<file path="config.mk">
export PLATFORM = asap7
export DESIGN_NAME = uart_cmd_parser
export DESIGN_NICKNAME = d
export VERILOG_FILES = /design/src/rtl/uart_cmd_pkg.sv /design/src/rtl/byte_timeout_timer.sv /design/src/rtl/uart_cmd_parser.sv
export SDC_FILE = /design/constraint.sdc
export NUM_CORES = 1
export LEC_CHECK = 0
export BUFFER_PORTS_ARGS = -buffer_cell BUFx4_ASAP7_75t_R
export CAP_MARGIN = 20
export CORE_MARGIN = 1
export CORE_UTILIZATION = 60
export CORNER = TC
export DETAILED_ROUTE_END_ITERATION = 8
export PLACE_DENSITY_LB_ADDON = 0.1
export REMOVE_ABC_BUFFERS = 1
export SKIP_CTS_REPAIR_TIMING = 1
export SKIP_LAST_GASP = 1
export SLEW_MARGIN = 30
export SYNTH_ARGS = -nofsm -noshare
export SYNTH_HDL_FRONTEND = slang
export SYNTH_HIERARCHICAL = 1
export SYNTH_MINIMUM_KEEP_SIZE = 0
export SYNTH_SLANG_ARGS = --single-unit
</file>
<file path="constraint.sdc">
# times in ps, capacitances in fF
create_clock -name clk -period 520 [get_ports clk]
set_clock_uncertainty 20 [all_clocks]
set_input_delay 78 -clock clk [delete_from_list [all_inputs] [get_ports clk]]
set_output_delay 78 -clock clk [all_outputs]
set_load 2 [all_outputs]
</file>
<file path="src/rtl/uart_cmd_pkg.sv">
// Shared constants and state type for the UART servo command parser.
// Frames are 0x55 0xAA ID POS_H POS_L CHK.
package uart_cmd_pkg;

    localparam logic [7:0] HDR0      = 8'h55;
    localparam logic [7:0] HDR1      = 8'hAA;
    localparam int         FRAME_LEN = 6;

    typedef enum logic [2:0] {
        ST_IDLE,
        ST_HDR1,
        ST_ID,
        ST_PH,
        ST_PL,
        ST_CHK
    } state_e;

endpackage

</file>
<file path="src/rtl/byte_timeout_timer.sv">
// Inter-byte watchdog: counts enabled cycles since the last clear and pulses
// expired_o combinationally on the terminal cycle, restarting from zero.
module byte_timeout_timer #(
    parameter int TIMEOUT_CYC = 100000
) (
    input  logic clk,
    input  logic reset_n,
    input  logic clear_i,
    input  logic enable_i,
    output logic expired_o
);

    localparam int CNT_W = (TIMEOUT_CYC > 1) ? $clog2(TIMEOUT_CYC) : 1;
    localparam logic [CNT_W-1:0] CNT_LAST = CNT_W'(TIMEOUT_CYC - 1);

    logic [CNT_W-1:0] cnt_q, cnt_d;
    logic             hit;

    // A clear in the terminal cycle suppresses the expiry.
    always_comb begin
        hit   = enable_i && !clear_i && (cnt_q == CNT_LAST);
        cnt_d = cnt_q;
        if (clear_i || hit) begin
            cnt_d = '0;
        end else if (enable_i) begin
            cnt_d = cnt_q + 1'b1;
        end
    end

    always_ff @(posedge clk or negedge reset_n) begin
        if (!reset_n) begin
            cnt_q <= '0;
        end else begin
            cnt_q <= cnt_d;
        end
    end

    assign expired_o = hit;

endmodule

</file>
<file path="src/rtl/uart_cmd_parser.sv">
// Assembles 6-byte servo command frames from the UART byte stream, validates
// header/checksum/range and emits one registered command or error pulse.
module uart_cmd_parser
    import uart_cmd_pkg::*;
#(
    parameter int NUM_SERVO   = 6,
    parameter int POS_MIN     = 500,
    parameter int POS_MAX     = 2500,
    parameter int TIMEOUT_CYC = 100000
) (
    input  logic        clk,
    input  logic        reset_n,
    input  logic [7:0]  rx_data,
    input  logic        rx_done,
    output logic [7:0]  cmd_id,
    output logic [15:0] cmd_pos,
    output logic        cmd_valid,
    output logic        err_chk,
    output logic        err_range,
    output logic        err_timeout,
    output logic        busy
);

    localparam logic [7:0]  ID_LIMIT = 8'(NUM_SERVO);
    localparam logic [15:0] POS_LO   = 16'(POS_MIN);
    localparam logic [15:0] POS_HI   = 16'(POS_MAX);

    state_e      state_q, state_d;
    logic [7:0]  id_q, id_d;
    logic [7:0]  posh_q, posh_d;
    logic [7:0]  posl_q, posl_d;
    logic [7:0]  sum_q, sum_d;
    logic [7:0]  cmd_id_q, cmd_id_d;
    logic [15:0] cmd_pos_q, cmd_pos_d;
    logic        valid_q, valid_d;
    logic        chk_q, chk_d;
    logic        range_q, range_d;
    logic        tmo_q, tmo_d;

    logic        timer_clear;
    logic        timer_en;
    logic        timeout_hit;
    logic [15:0] pos_rx;

    assign timer_clear = (state_q == ST_IDLE) || rx_done;
    assign timer_en    = (state_q != ST_IDLE);
    assign pos_rx      = {posh_q, posl_q};

    byte_timeout_timer #(
        .TIMEOUT_CYC(TIMEOUT_CYC)
    ) u_timer (
        .clk      (clk),
        .reset_n  (reset_n),
        .clear_i  (timer_clear),
        .enable_i (timer_en),
        .expired_o(timeout_hit)
    );

    // A received byte always takes precedence over an expiring timer.
    always_comb begin
        state_d   = state_q;
        id_d      = id_q;
        posh_d    = posh_q;
        posl_d    = posl_q;
        sum_d     = sum_q;
        cmd_id_d  = cmd_id_q;
        cmd_pos_d = cmd_pos_q;
        valid_d   = 1'b0;
        chk_d     = 1'b0;
        range_d   = 1'b0;
        tmo_d     = 1'b0;

        if (rx_done) begin
            case (state_q)
                ST_IDLE: begin
                    if (rx_data == HDR0) state_d = ST_HDR1;
                end
                ST_HDR1: begin
                    if (rx_data == HDR1) begin
                        state_d = ST_ID;
                    end else if (rx_data != HDR0) begin
                        state_d = ST_IDLE;
                    end
                end
                ST_ID: begin
                    id_d    = rx_data;
                    sum_d   = rx_data;
                    state_d = ST_PH;
                end
                ST_PH: begin
                    posh_d  = rx_data;
                    sum_d   = sum_q + rx_data;
                    state_d = ST_PL;
                end
                ST_PL: begin
                    posl_d  = rx_data;
                    sum_d   = sum_q + rx_data;
                    state_d = ST_CHK;
                end
                ST_CHK: begin
                    if (rx_data != sum_q) begin
                        chk_d = 1'b1;
                    end else if ((id_q >= ID_LIMIT) || (pos_rx < POS_LO) || (pos_rx > POS_HI)) begin
                        range_d = 1'b1;
                    end else begin
                        cmd_id_d  = id_q;
                        cmd_pos_d = pos_rx;
                        valid_d   = 1'b1;
                    end
                    state_d = ST_IDLE;
                end
                default: state_d = ST_IDLE;
            endcase
        end else if (timeout_hit) begin
            tmo_d   = 1'b1;
            state_d = ST_IDLE;
        end
    end

    always_ff @(posedge clk or negedge reset_n) begin
        if (!reset_n) begin
            state_q   <= ST_IDLE;
            id_q      <= '0;
            posh_q    <= '0;
            posl_q    <= '0;
            sum_q     <= '0;
            cmd_id_q  <= '0;
            cmd_pos_q <= '0;
            valid_q   <= 1'b0;
            chk_q     <= 1'b0;
            range_q   <= 1'b0;
            tmo_q     <= 1'b0;
        end else begin
            state_q   <= state_d;
            id_q      <= id_d;
            posh_q    <= posh_d;
            posl_q    <= posl_d;
            sum_q     <= sum_d;
            cmd_id_q  <= cmd_id_d;
            cmd_pos_q <= cmd_pos_d;
            valid_q   <= valid_d;
            chk_q     <= chk_d;
            range_q   <= range_d;
            tmo_q     <= tmo_d;
        end
    end

    assign cmd_id      = cmd_id_q;
    assign cmd_pos     = cmd_pos_q;
    assign cmd_valid   = valid_q;
    assign err_chk     = chk_q;
    assign err_range   = range_q;
    assign err_timeout = tmo_q;
    assign busy        = (state_q != ST_IDLE);

endmodule

</file>
==> results of run 1 <==
==> cell type report <==
class,count,area [sq um]
Clock buffer,13,1.34
Clock inverter,3,0.248
Fill cell,604,31.8
Inverter,68,3.03
Multi-Input combinational cell,286,29.7
Sequential cell,80,30.3
Tap cell,76,2.22
Tie cell,80,3.50
Timing Repair Buffer,41,4.16
==> through the flow <==
step                      util, %  cells
after global placement       68.6    631
after global routing         70.1    647
after detailed placement     68.6    631
after floorplan                 -    514
after CTS                    70.1    647
final                        70.1    647
==> layer usage <==
layer | GRT usage (%) | share of wire (%) | up-vias
M1 | - | - | 1690
M2 | 22.9 | 38 | 2487
M3 | 18.9 | 50 | 241
M4 | 2.47 | 9.7 | 26
M5 | 2.29 | 1.9 | 0
M6 | 0 | 0 | 0
M7 | 0 | 0 | -
==> critical path, stage by stage (launching register included) <==
cell and delay (ps):
DFFASRHQNx1 81, XNOR2x2 43, OR4x1 37, OR5x1 45
NOR2x1 33, AND3x1 33, BUFx3 41, OA21x2 34
==> how the worst min path moves through the flow <==
stage,cells past startpoint,from,endpoint,slack (ps)
floorplan,1,cmd_pos[10],cmd_pos[10],36
global placement,1,cmd_pos[9],cmd_pos[9],38
detailed placement,1,cmd_pos[10],cmd_pos[10],39
CTS,2,rx_data[7],posl_q[7],18
global route,2,rx_data[7],posl_q[7],15
finish,1,reset_n,cmd_pos[14],14
==> report_power, final <==
part	switching [mW]	internal [mW]
registers	0.0575	0.199
clock network	0.0628	0.0459
logic	0.128	0.133
total	0.248	0.378
==> cells in the mapped netlist, types with 4 or more instances <==
library cell | instances | share of area [%]
BUFx3 | 4 | 0.53
AND2x2 | 16 | 2.1
OR5x1 | 5 | 0.89
OR4x1 | 18 | 2.8
OA21x2 | 27 | 4.2
DFFASRHQNx1 | 80 | 46
OR2x2 | 7 | 0.94
AND4x1 | 7 | 1.1
INVx1 | 66 | 4.4
BUFx2 | 17 | 1.9
AO21x1 | 27 | 3.6
BUFx6f | 5 | 1.1
AND4x2 | 11 | 2.0
NAND2x1 | 39 | 5.2
AOI21x1 | 6 | 1.1
OAI21x1 | 8 | 1.4
NOR2x1 | 25 | 3.3
OA211x2 | 11 | 2.0
AND3x1 | 16 | 2.1
OR3x1 | 18 | 2.4
XNOR2x2 | 10 | 2.4
==> state kept, by name, summed over array words and instances (netlist names) <==
signal	flops
u_timer/cnt_q	17
cmd_pos	16
cmd_id	8
id_q	8
posh_q	8
posl_q	8
sum_q	8
state_q	3
cmd_valid	1
err_chk	1
err_range	1
err_timeout	1
==> logic make-up (layout without fill, tap and decap cells) <==
family	Yosys count	count (layout)	synth area share, %
AOI/OAI and AO/OA	96	96	16.2
xor gates and xnor gates	13	13	3.21
adders and majority gates	4	4	0.913
buffers and inverters	94	125	8.17
DFF	80	80	46.3
other	2	80	0.134
and+or+nand+nor	173	173	25.1
==> key figures, run 1 <==
Drt
  – M3 WL: around 570 microns
  – DRC: 0
  – DR WL M4: approximately 110 microns
  – DRT Wirelength: ~1100 microns
  – Final antenna-violating net count: 0
  – DR vias: ~4400
  – DR pass1 iterations: 4
  – Starting DRT DRC Count: around 110
  – Routed length per instance: 1.75 microns
  – Wl on M2: about 430 microns
  – Via density: slightly below 7

Floorplan
  – Die height: between 10 and 15 microns
  – Die area: 155 sq um
  – Initial core utilization: between 60% and 70%
  – Die W: about 12 microns
  – Core area: around 110 sq um
  – IO Count: 40
  – Row count: 38

Worst setup path
  – Worst setup path start: sum_q[7]
  – Crit-path max FO: 23
  – Crit path DAT: about 420 ps
  – CP Capture Type: flop
  – Reg2Reg Depth: 7
  – Setup CP Type: reg2reg
  – Critical Path Source Type: flop
  – R2R Path End: cmd_id[1]
  – CP Capture Point: cmd_id[1]
  – Critical register-to-register path startpoint: sum_q[7]
  – Worst R2R Setup Slack: between 100 and 150 ps
  – WP data required: between 500 and 600 ps

Synth
  – Synth Register Bits: 80
  – Register area share after synthesis: approximately 46%
  – Post-synthesis cell count: around 460
  – Ys async rst share: 100%
  – Avg Cell Area, Syn: roughly 0.14 sq um
  – Netlist cell types: 43
  – Yosys Warn Count: 33
  – Top FF cell, synth: DFFASRHQNx1
  – Synthesized area: around 65 sq um

STA
  – Hold WS: about 14 ps
  – Hold Vio Cnt, Final: 0
  – Slew Limit Fails: 0
  – Slew margin rel.: 30.8%
  – Unrepaired setup endpoints after global routing: no
  – Final worst setup slack: approximately 130 ps
  – Final worst path period share: between 70% and 80%
  – Final Setup Violations: 0
  – Total Neg Setup Slack: 0 ps
  – Fin crit period: slightly below 400 ps
  – Max Freq: between 2000 and 3000 MHz
  – Slew @ Worst Pin: 221 ps

Cells and area
  – # diodes: 0
  – Nets: between 500 and 600
  – Final Cell Area: around 75 sq um
  – Most frequent cells in the layout: DFFASRHQNx1, TIEHIx1, INVx1
  – Share of cells above drive strength 1: ~27%
  – Synthesis-to-layout area growth: 13.8%

Power and ir drop
  – LEAKAGE: 52.6 nW
  – Pwr Total: approximately 0.63 mW
  – PD cells: roughly 8400 nW/um^2
  – Maximum resistive drop on vdd: between 3000 and 4000 uV

Global route
  – Overflow after GRT: 0
  – First-pass GRT wire length: around 1900 microns
  – Largest net degree at the start of global routing: between 80 and 90
  – Vias in the first global route: around 4000
  – GRT Overall Usage: roughly a tenth

Placed design
  – DP Worst Slack: around 100 ps
  – Post-DP Area: between 70 and 80 sq um
  – Detail Placement HPWL: just over 800 microns
  – PortBufs: 39
  – RePlAce Congestion: 0.561

Min path
  – Hold Path Class: in2async

Clock network
  – Clock Latency Late Sink: ~66 ps
  – Max Buffers Root-to-Sink: 2
  – TritonCTS Buffers: 9
  – TritonCTS clock tree: done
  – Htree depth: 3
  – Clk sinks: 80
  – CTS Root Cell: BUFx2
  – Clock transition at the registers of the reported paths: around 39 ps

Run status
  – Status: finished clean

Run
  – Max-cap violation count: 0
No activity file was read; power rests on OpenSTA's default activity.
==> inputs of run 2 (changes only) <==
ABC_AREA = 1   (was default)
CORE_UTILIZATION = 55   (was 60)
clock period = 330 ps   (was 520 ps; I/O delays follow)
==> run 2 against run 1 <==
  * Cell count up 15%
  * Global-route usage down 0.44 points
  * Wire length up 10%
  * Largest cell class is now multi-input combinational cells
  * Critical endpoint is now busy
  * Flip-flop and latch count unchanged
  * Hold slack worse by 0.97 ps
  * Core utilization down 2.2 points
  * Worst setup slack worse by 120 ps
  * Sequential power up 44%
  * Critical path depth down 2
  * Die area up 15%
  * Clock-buffer cell count down 2
==> key figures, run 2 <==
Clock network
  – Max Buffers Root-to-Sink: 2
  – Clock Latency Late Sink: roughly 65 ps
  – TritonCTS Buffers: 9
  – Htree depth: 3
  – Clk sinks: 80
  – Clock transition at the registers of the reported paths: 27 ps
  – CTS Root Cell: BUFx4
  – TritonCTS clock tree: done

Floorplan
  – Die area: about 180 sq um
  – IO Count: 40
  – Row count: between 40 and 50
  – Die height: 13.3 microns
  – Die W: approximately 13 microns
  – Core area: roughly 120 sq um
  – Initial core utilization: approximately 57%

STA
  – Total Neg Setup Slack: 0 ps
  – Hold WS: between 10 and 15 ps
  – Slew @ Worst Pin: ~99 ps
  – Final worst path period share: a little over nine tenths
  – Slew margin rel.: 69.1%
  – Hold Vio Cnt, Final: 0
  – Unrepaired setup endpoints after global routing: no
  – Max Freq: 3160 MHz
  – Slew Limit Fails: 0
  – Final worst setup slack: ~13 ps
  – Fin crit period: between 300 and 400 ps
  – Final Setup Violations: 0

Synth
  – Area leader, netlist: DFFASRHQNx1
  – Yosys Warn Count: 33
  – Synthesized area: around 71 sq um
  – Avg Cell Area, Syn: around 0.14 sq um
  – Area share of the largest cell type after synthesis: a little over two fifths
  – Post-synth top cells: DFFASRHQNx1, INVx1, NOR2x1
  – Post-synthesis cell count: between 500 and 600
  – Synth top area cells: DFFASRHQNx1, OAI21x1, NOR2x1, INVx1, AO21x1
  – Register area share after synthesis: 42.8%
  – Synth Register Bits: 80
  – Ys async rst share: between 90% and 100%
  – Netlist cell types: 36
  – Top FF cell, synth: DFFASRHQNx1

Worst setup path
  – Crit-path most repeated cell: BUFx3
  – Critical Path Source Type: flop
  – Worst path max stage delay: around 60 ps
  – Setup CP Type: reg2out
  – R2R Path End: u_timer/cnt_q[16]
  – CP cell instances: BUFx3 > AND3x1 > INVx2 > BUFx3 > BUFx4
  – Crit-path max FO: 6
  – Critical register-to-register path startpoint: state_q[1]
  – Reg2Reg Depth: 9
  – Worst R2R Setup Slack: between 10 and 15 ps
  – WP data required: about 260 ps
  – Crit path DAT: 247 ps
  – CP Capture Type: primary output
  – Crit path max-delay cell type: DFFASRHQNx1

Power and ir drop
  – Sequential Power Share: about a third
  – Net Sw Frac: roughly two fifths
  – PD cells: 12400 nW/um^2
  – Pint: roughly 0.62 mW
  – Net Sw Power: around 0.44 mW
  – Combinational power share: between 40% and 50%
  – LEAKAGE: between 60 and 70 nW
  – Maximum resistive drop on vdd: between 6000 and 7000 uV
  – Clk pwr share: approximately 18%

Placed design
  – PortBufs: 39
  – Detail Placement HPWL: between 900 and 1000 microns
  – DP Worst Slack: roughly 4.8 ps
  – RePlAce Congestion: around 0.52

Run status
  – Status: finished clean

Drt
  – DRT Wirelength: about 1200 microns
  – DR pass1 iterations: 4
  – Max Used Layer: M5
  – Starting DRT DRC Count: between 150 and 200
  – Final antenna-violating net count: 0
  – Wl on M2: 482 microns
  – DR vias: approximately 4700
  – Routed length per instance: 1.68 microns
  – Via density: 6.34
  – DRC: 0
  – DR WL M4: 97 microns
  – M3 WL: about 640 microns

Cells and area
  – Most frequent cells in the layout: DFFASRHQNx1, TIEHIx1, INVx1
  – Share of cells above drive strength 1: 27.2%
  – Biggest register: u_timer/cnt_q
  – Max FFs per register: 17
  – Fin util: between 60% and 70%
  – # diodes: 0
  – Synthesis-to-layout area growth: 19.8%
  – Nets: between 600 and 700

Global route
  – Largest net degree at the start of global routing: 81
  – GRT Overall Usage: a little under a tenth
  – First-pass GRT wire length: just over 2000 microns
  – Overflow after GRT: 0
  – Vias in the first global route: 4375

Min path
  – Hold Path Class: in2async

Run
  – Max-cap violation count: 0
-- run 2: cell types whose count changed after synthesis, sizes merged, moves of 8 or more --
| cell | delta |
|---|---|
| OAI21 | +42 |
| NOR2 | +39 |
| AND2 | +20 |
| OA21 | -19 |
| OR4 | -19 |
| INV | +17 |
| OR3 | -17 |
| AOI21 | +16 |
| OA211 | -11 |
| BUF | -9 |
| AND4 | -8 |
-- run 2: critical path, delay by kind of cell, from the launching register on --
kind / cells / cell delay [ps]
buf+inv: 4 / 93
flops: 1 / 61
simple gates: 1 / 28
-- run 2: metrics by stage --
step                      std cells  power (mW)  cell area, sq um
after floorplan                 563       0.753              72.4
after global placement          715       0.857              81.5
after detailed placement        715       0.864              81.5
after CTS                       731        1.05              83.3
after global routing            743        1.09              84.8
final                           743        1.05              84.8
-- run 2: routing by layer --
metal | GRT usage, % | vias to the layer above
M1 | - | 1821
M2 | 21.3 | 2647
M3 | 18.2 | 212
M4 | 1.86 | 34
M5 | 2.92 | 0
M6 | 0 | 0
M7 | 0 | -
-- run 2: cell families (layout without fill, tap and decap cells) --
group / count (synthesis) / after routing / share of synthesized area [%]
XOR/XNOR: 11 / 11 / 2.49
AND/OR/NAND/NOR: 185 / 185 / 27.6
AO/OA/AOI/OAI: 121 / 121 / 18.7
buffers and inverters: 102 / 183 / 7.97
flip-flops: 80 / 80 / 42.8
other: 2 / 80 / 0.124
adder cells (fa/ha/maj): 1 / 1 / 0.288
-- run 2: worst max path at each step --
stage	start	endpoint	slack [ps]	depth (start not counted)
after CTS	state_q[0]	busy	-0.9	5
after global routing	state_q[0]	busy	3	5
after floorplan	posl_q[2]	cmd_id[3]	-60	9
after detailed placement	state_q[0]	u_timer/cnt_q[0]	5	11
final	state_q[0]	busy	13	5
after global placement	state_q[0]	u_timer/cnt_q[0]	9	11
-- run 2: cell type report --
class	instances	area [sq um]
sequential	80	30.3
clock inverter	5	0.467
tap	82	2.39
fill	711	40.1
tie	80	3.50
clock buffer	11	1.30
inverter	85	3.85
multi-input combinational	318	34.8
timing repair buffer	82	8.22
-- run 2: power groups by stage --
stage / combinational (mW) / clock [mW] / sequential [mW]
5_1_grt: 0.521 / 0.200 / 0.374
3_3_place_gp: 0.482 / 0 / 0.375
3_5_place_dp: 0.488 / 0 / 0.376
2_1_floorplan: 0.368 / 0 / 0.385
4_1_cts: 0.490 / 0.191 / 0.369
6_report: 0.495 / 0.188 / 0.369
==> inputs of run 3 (changes only) <==
CELL_PAD_IN_SITES_DETAIL_PLACEMENT = 1   (was default)
CELL_PAD_IN_SITES_GLOBAL_PLACEMENT = 1   (was default)
CORE_UTILIZATION = 35   (was 55)
SLEW_MARGIN = 20   (was 30)
==> run 3 against run 2 <==
  * Global-route usage is 2.1 points lower
  * Maximum frequency is 0.65% lower
  * Die area is 48% higher
  * Clock-buffer cell count stayed put
  * Power hardly changed
  * Sequential share of layout area hardly changed
  * Critical path depth stayed put
  * First-iteration DRC count is 58% lower
  * Via count is 1.2% lower
  * Hold slack worse by 11 ps
  * Register-to-register slack hardly changed
  * Critical path type unchanged
  * Highest routed layer unchanged
==> key figures, run 3 (synthesis results as in run 2) <==
Placed design
  – RePlAce Congestion: between 0.5 and 0.6
  – PortBufs: 39
  – DP Worst Slack: approximately 9.4 ps
  – DP Cell Count: 740
  – Detail Placement HPWL: roughly 1100 microns

Floorplan
  – Die W: approximately 16 microns
  – Row count: 52
  – Die height: about 16 microns
  – Initial core utilization: between 30% and 40%
  – Die area: 263 sq um
  – IO Count: 40
  – Core area: about 200 sq um

Drt
  – DRT Wirelength: around 1400 microns
  – DR pass1 iterations: 4
  – Starting DRT DRC Count: between 60 and 70
  – M3 WL: between 700 and 800 microns
  – DR vias: 4659
  – Wl on M2: a little over 600 microns
  – Via density: around 6.1
  – Routed length per instance: 1.87 microns
  – DR WL M4: between 50 and 60 microns
  – DRC: 0
  – Final antenna-violating net count: 0

Min path
  – Hold Path Class: in2async

Global route
  – Vias in the first global route: 4574
  – First-pass GRT wire length: between 2000 and 2500 microns
  – GRT Overall Usage: 6.88%
  – Overflow after GRT: 0
  – Largest net degree at the start of global routing: a little over 80

Worst setup path
  – Critical register-to-register path startpoint: state_q[0]
  – Crit path DAT: about 250 ps
  – Critical Path Source Type: flop
  – Setup CP Type: reg2out
  – Worst R2R Setup Slack: 14 ps
  – CP Capture Type: primary output
  – R2R Path End: u_timer/cnt_q[16]
  – Reg2Reg Depth: 9
  – Crit-path max FO: 5
  – WP data required: approximately 260 ps

Cells and area
  – Nets: between 600 and 700
  – # diodes: 0
  – Share of cells above drive strength 1: between 20 and 30%
  – Most frequent cells in the layout: DFFASRHQNx1, TIEHIx1, INVx1
  – Synthesis-to-layout area growth: 19.8%
  – Biggest register: u_timer/cnt_q
  – Max FFs per register: 17
  – Final cell count without fillers: roughly 760

Run status
  – Status: finished clean

Clock network
  – Max Buffers Root-to-Sink: 2
  – Clock Latency Late Sink: around 66 ps
  – Clk sinks: 80
  – Htree depth: 3
  – TritonCTS Buffers: 9
  – Clock transition at the registers of the reported paths: 27 ps
  – TritonCTS clock tree: done
  – CTS Root Cell: BUFx4

Run
  – Max-cap violation count: 0

STA
  – Max Freq: approximately 3100 MHz
  – Final worst setup slack: 11.3 ps
  – Final Setup Violations: 0
  – Hold Vio Cnt, Final: 0
  – Slew margin rel.: ~20%
  – Final worst path period share: between 90% and 100%
  – Slew Limit Fails: 0
  – Slew @ Worst Pin: 256 ps
  – Fin crit period: 319 ps
  – Unrepaired setup endpoints after global routing: yes

Power and ir drop
  – Net Sw Frac: 42.0%
  – Net Sw Power: between 0.4 and 0.5 mW
  – Sequential Power Share: between 30% and 40%
  – Pwr Total: between 1 and 1.5 mW
  – Combinational power share: 47.6%
  – Maximum resistive drop on vdd: around 2800 uV
  – Pint: ~0.61 mW
  – PD cells: approximately 12000 nW/um^2
  – LEAKAGE: approximately 62 nW
  – Clk pwr share: around 18%
-- run 3: cell count changes in the layout (fill, tap and decap cells not counted), sizes merged --
cell	change
BUF	-1
-- run 3: critical path: stages (launching register included) --
cell	delay, ps
DFFASRHQNx1	62
BUFx3	25
AND3x1	28
INVx2	15
BUFx3	25
BUFx4	28
-- run 3: stage by stage --
step	hold slack [ps]	util [%]	instance area [sq um]	setup TNS, ps
finish	2.17	42.7	84.8	0
global route	7.98	42.7	84.8	-0.858
CTS	-7.17	42.4	84.1	-1.10
detailed placement	39.3	41.5	82.4	0
global placement	38.9	41.5	82.4	0
floorplan	8.34	-	72.4	-1374
-- run 3: final cells by class --
class,instances,area [sq um]
clock buffer,11,1.20
clock inverter,5,0.481
fill,1270,114
inverter,85,3.85
multi-input combinational,318,34.7
sequential,80,30.3
tap,104,3.03
tie,80,3.50
timing repair buffer,81,7.71
-- run 3: worst max path at each step --
stage               slack, ps           endpoint        from  depth (start not counted)
detailed placement          9  u_timer/cnt_q[15]  state_q[1]                         11
global placement           16          cmd_id[0]  rx_data[0]                          8
floorplan                 -60          cmd_id[3]   posl_q[2]                          9
finish                     11               busy  state_q[1]                          5
global route             -0.9               busy  state_q[1]                          5
CTS                        -1               busy  state_q[1]                          5
-- run 3: routing by layer --
metal,up-vias,part of all wire (%),GRT usage (%)
M1,1818,-,-
M4,27,4.1,1.28
M2,2685,42,16.0
M6,0,0,0
M5,0,2.5,2.03
M3,129,51,14.1
M7,-,0,0
-- run 3: power by group through the flow --
| stage | Clock (mW) | Combinational, mW | Sequential [mW] |
|---|---|---|---|
| floorplan | 0 | 0.368 | 0.385 |
| global placement | 0 | 0.494 | 0.374 |
| detailed placement | 0 | 0.498 | 0.376 |
| CTS | 0.190 | 0.500 | 0.369 |
| global route | 0.197 | 0.529 | 0.372 |
| finish | 0.185 | 0.501 | 0.367 |
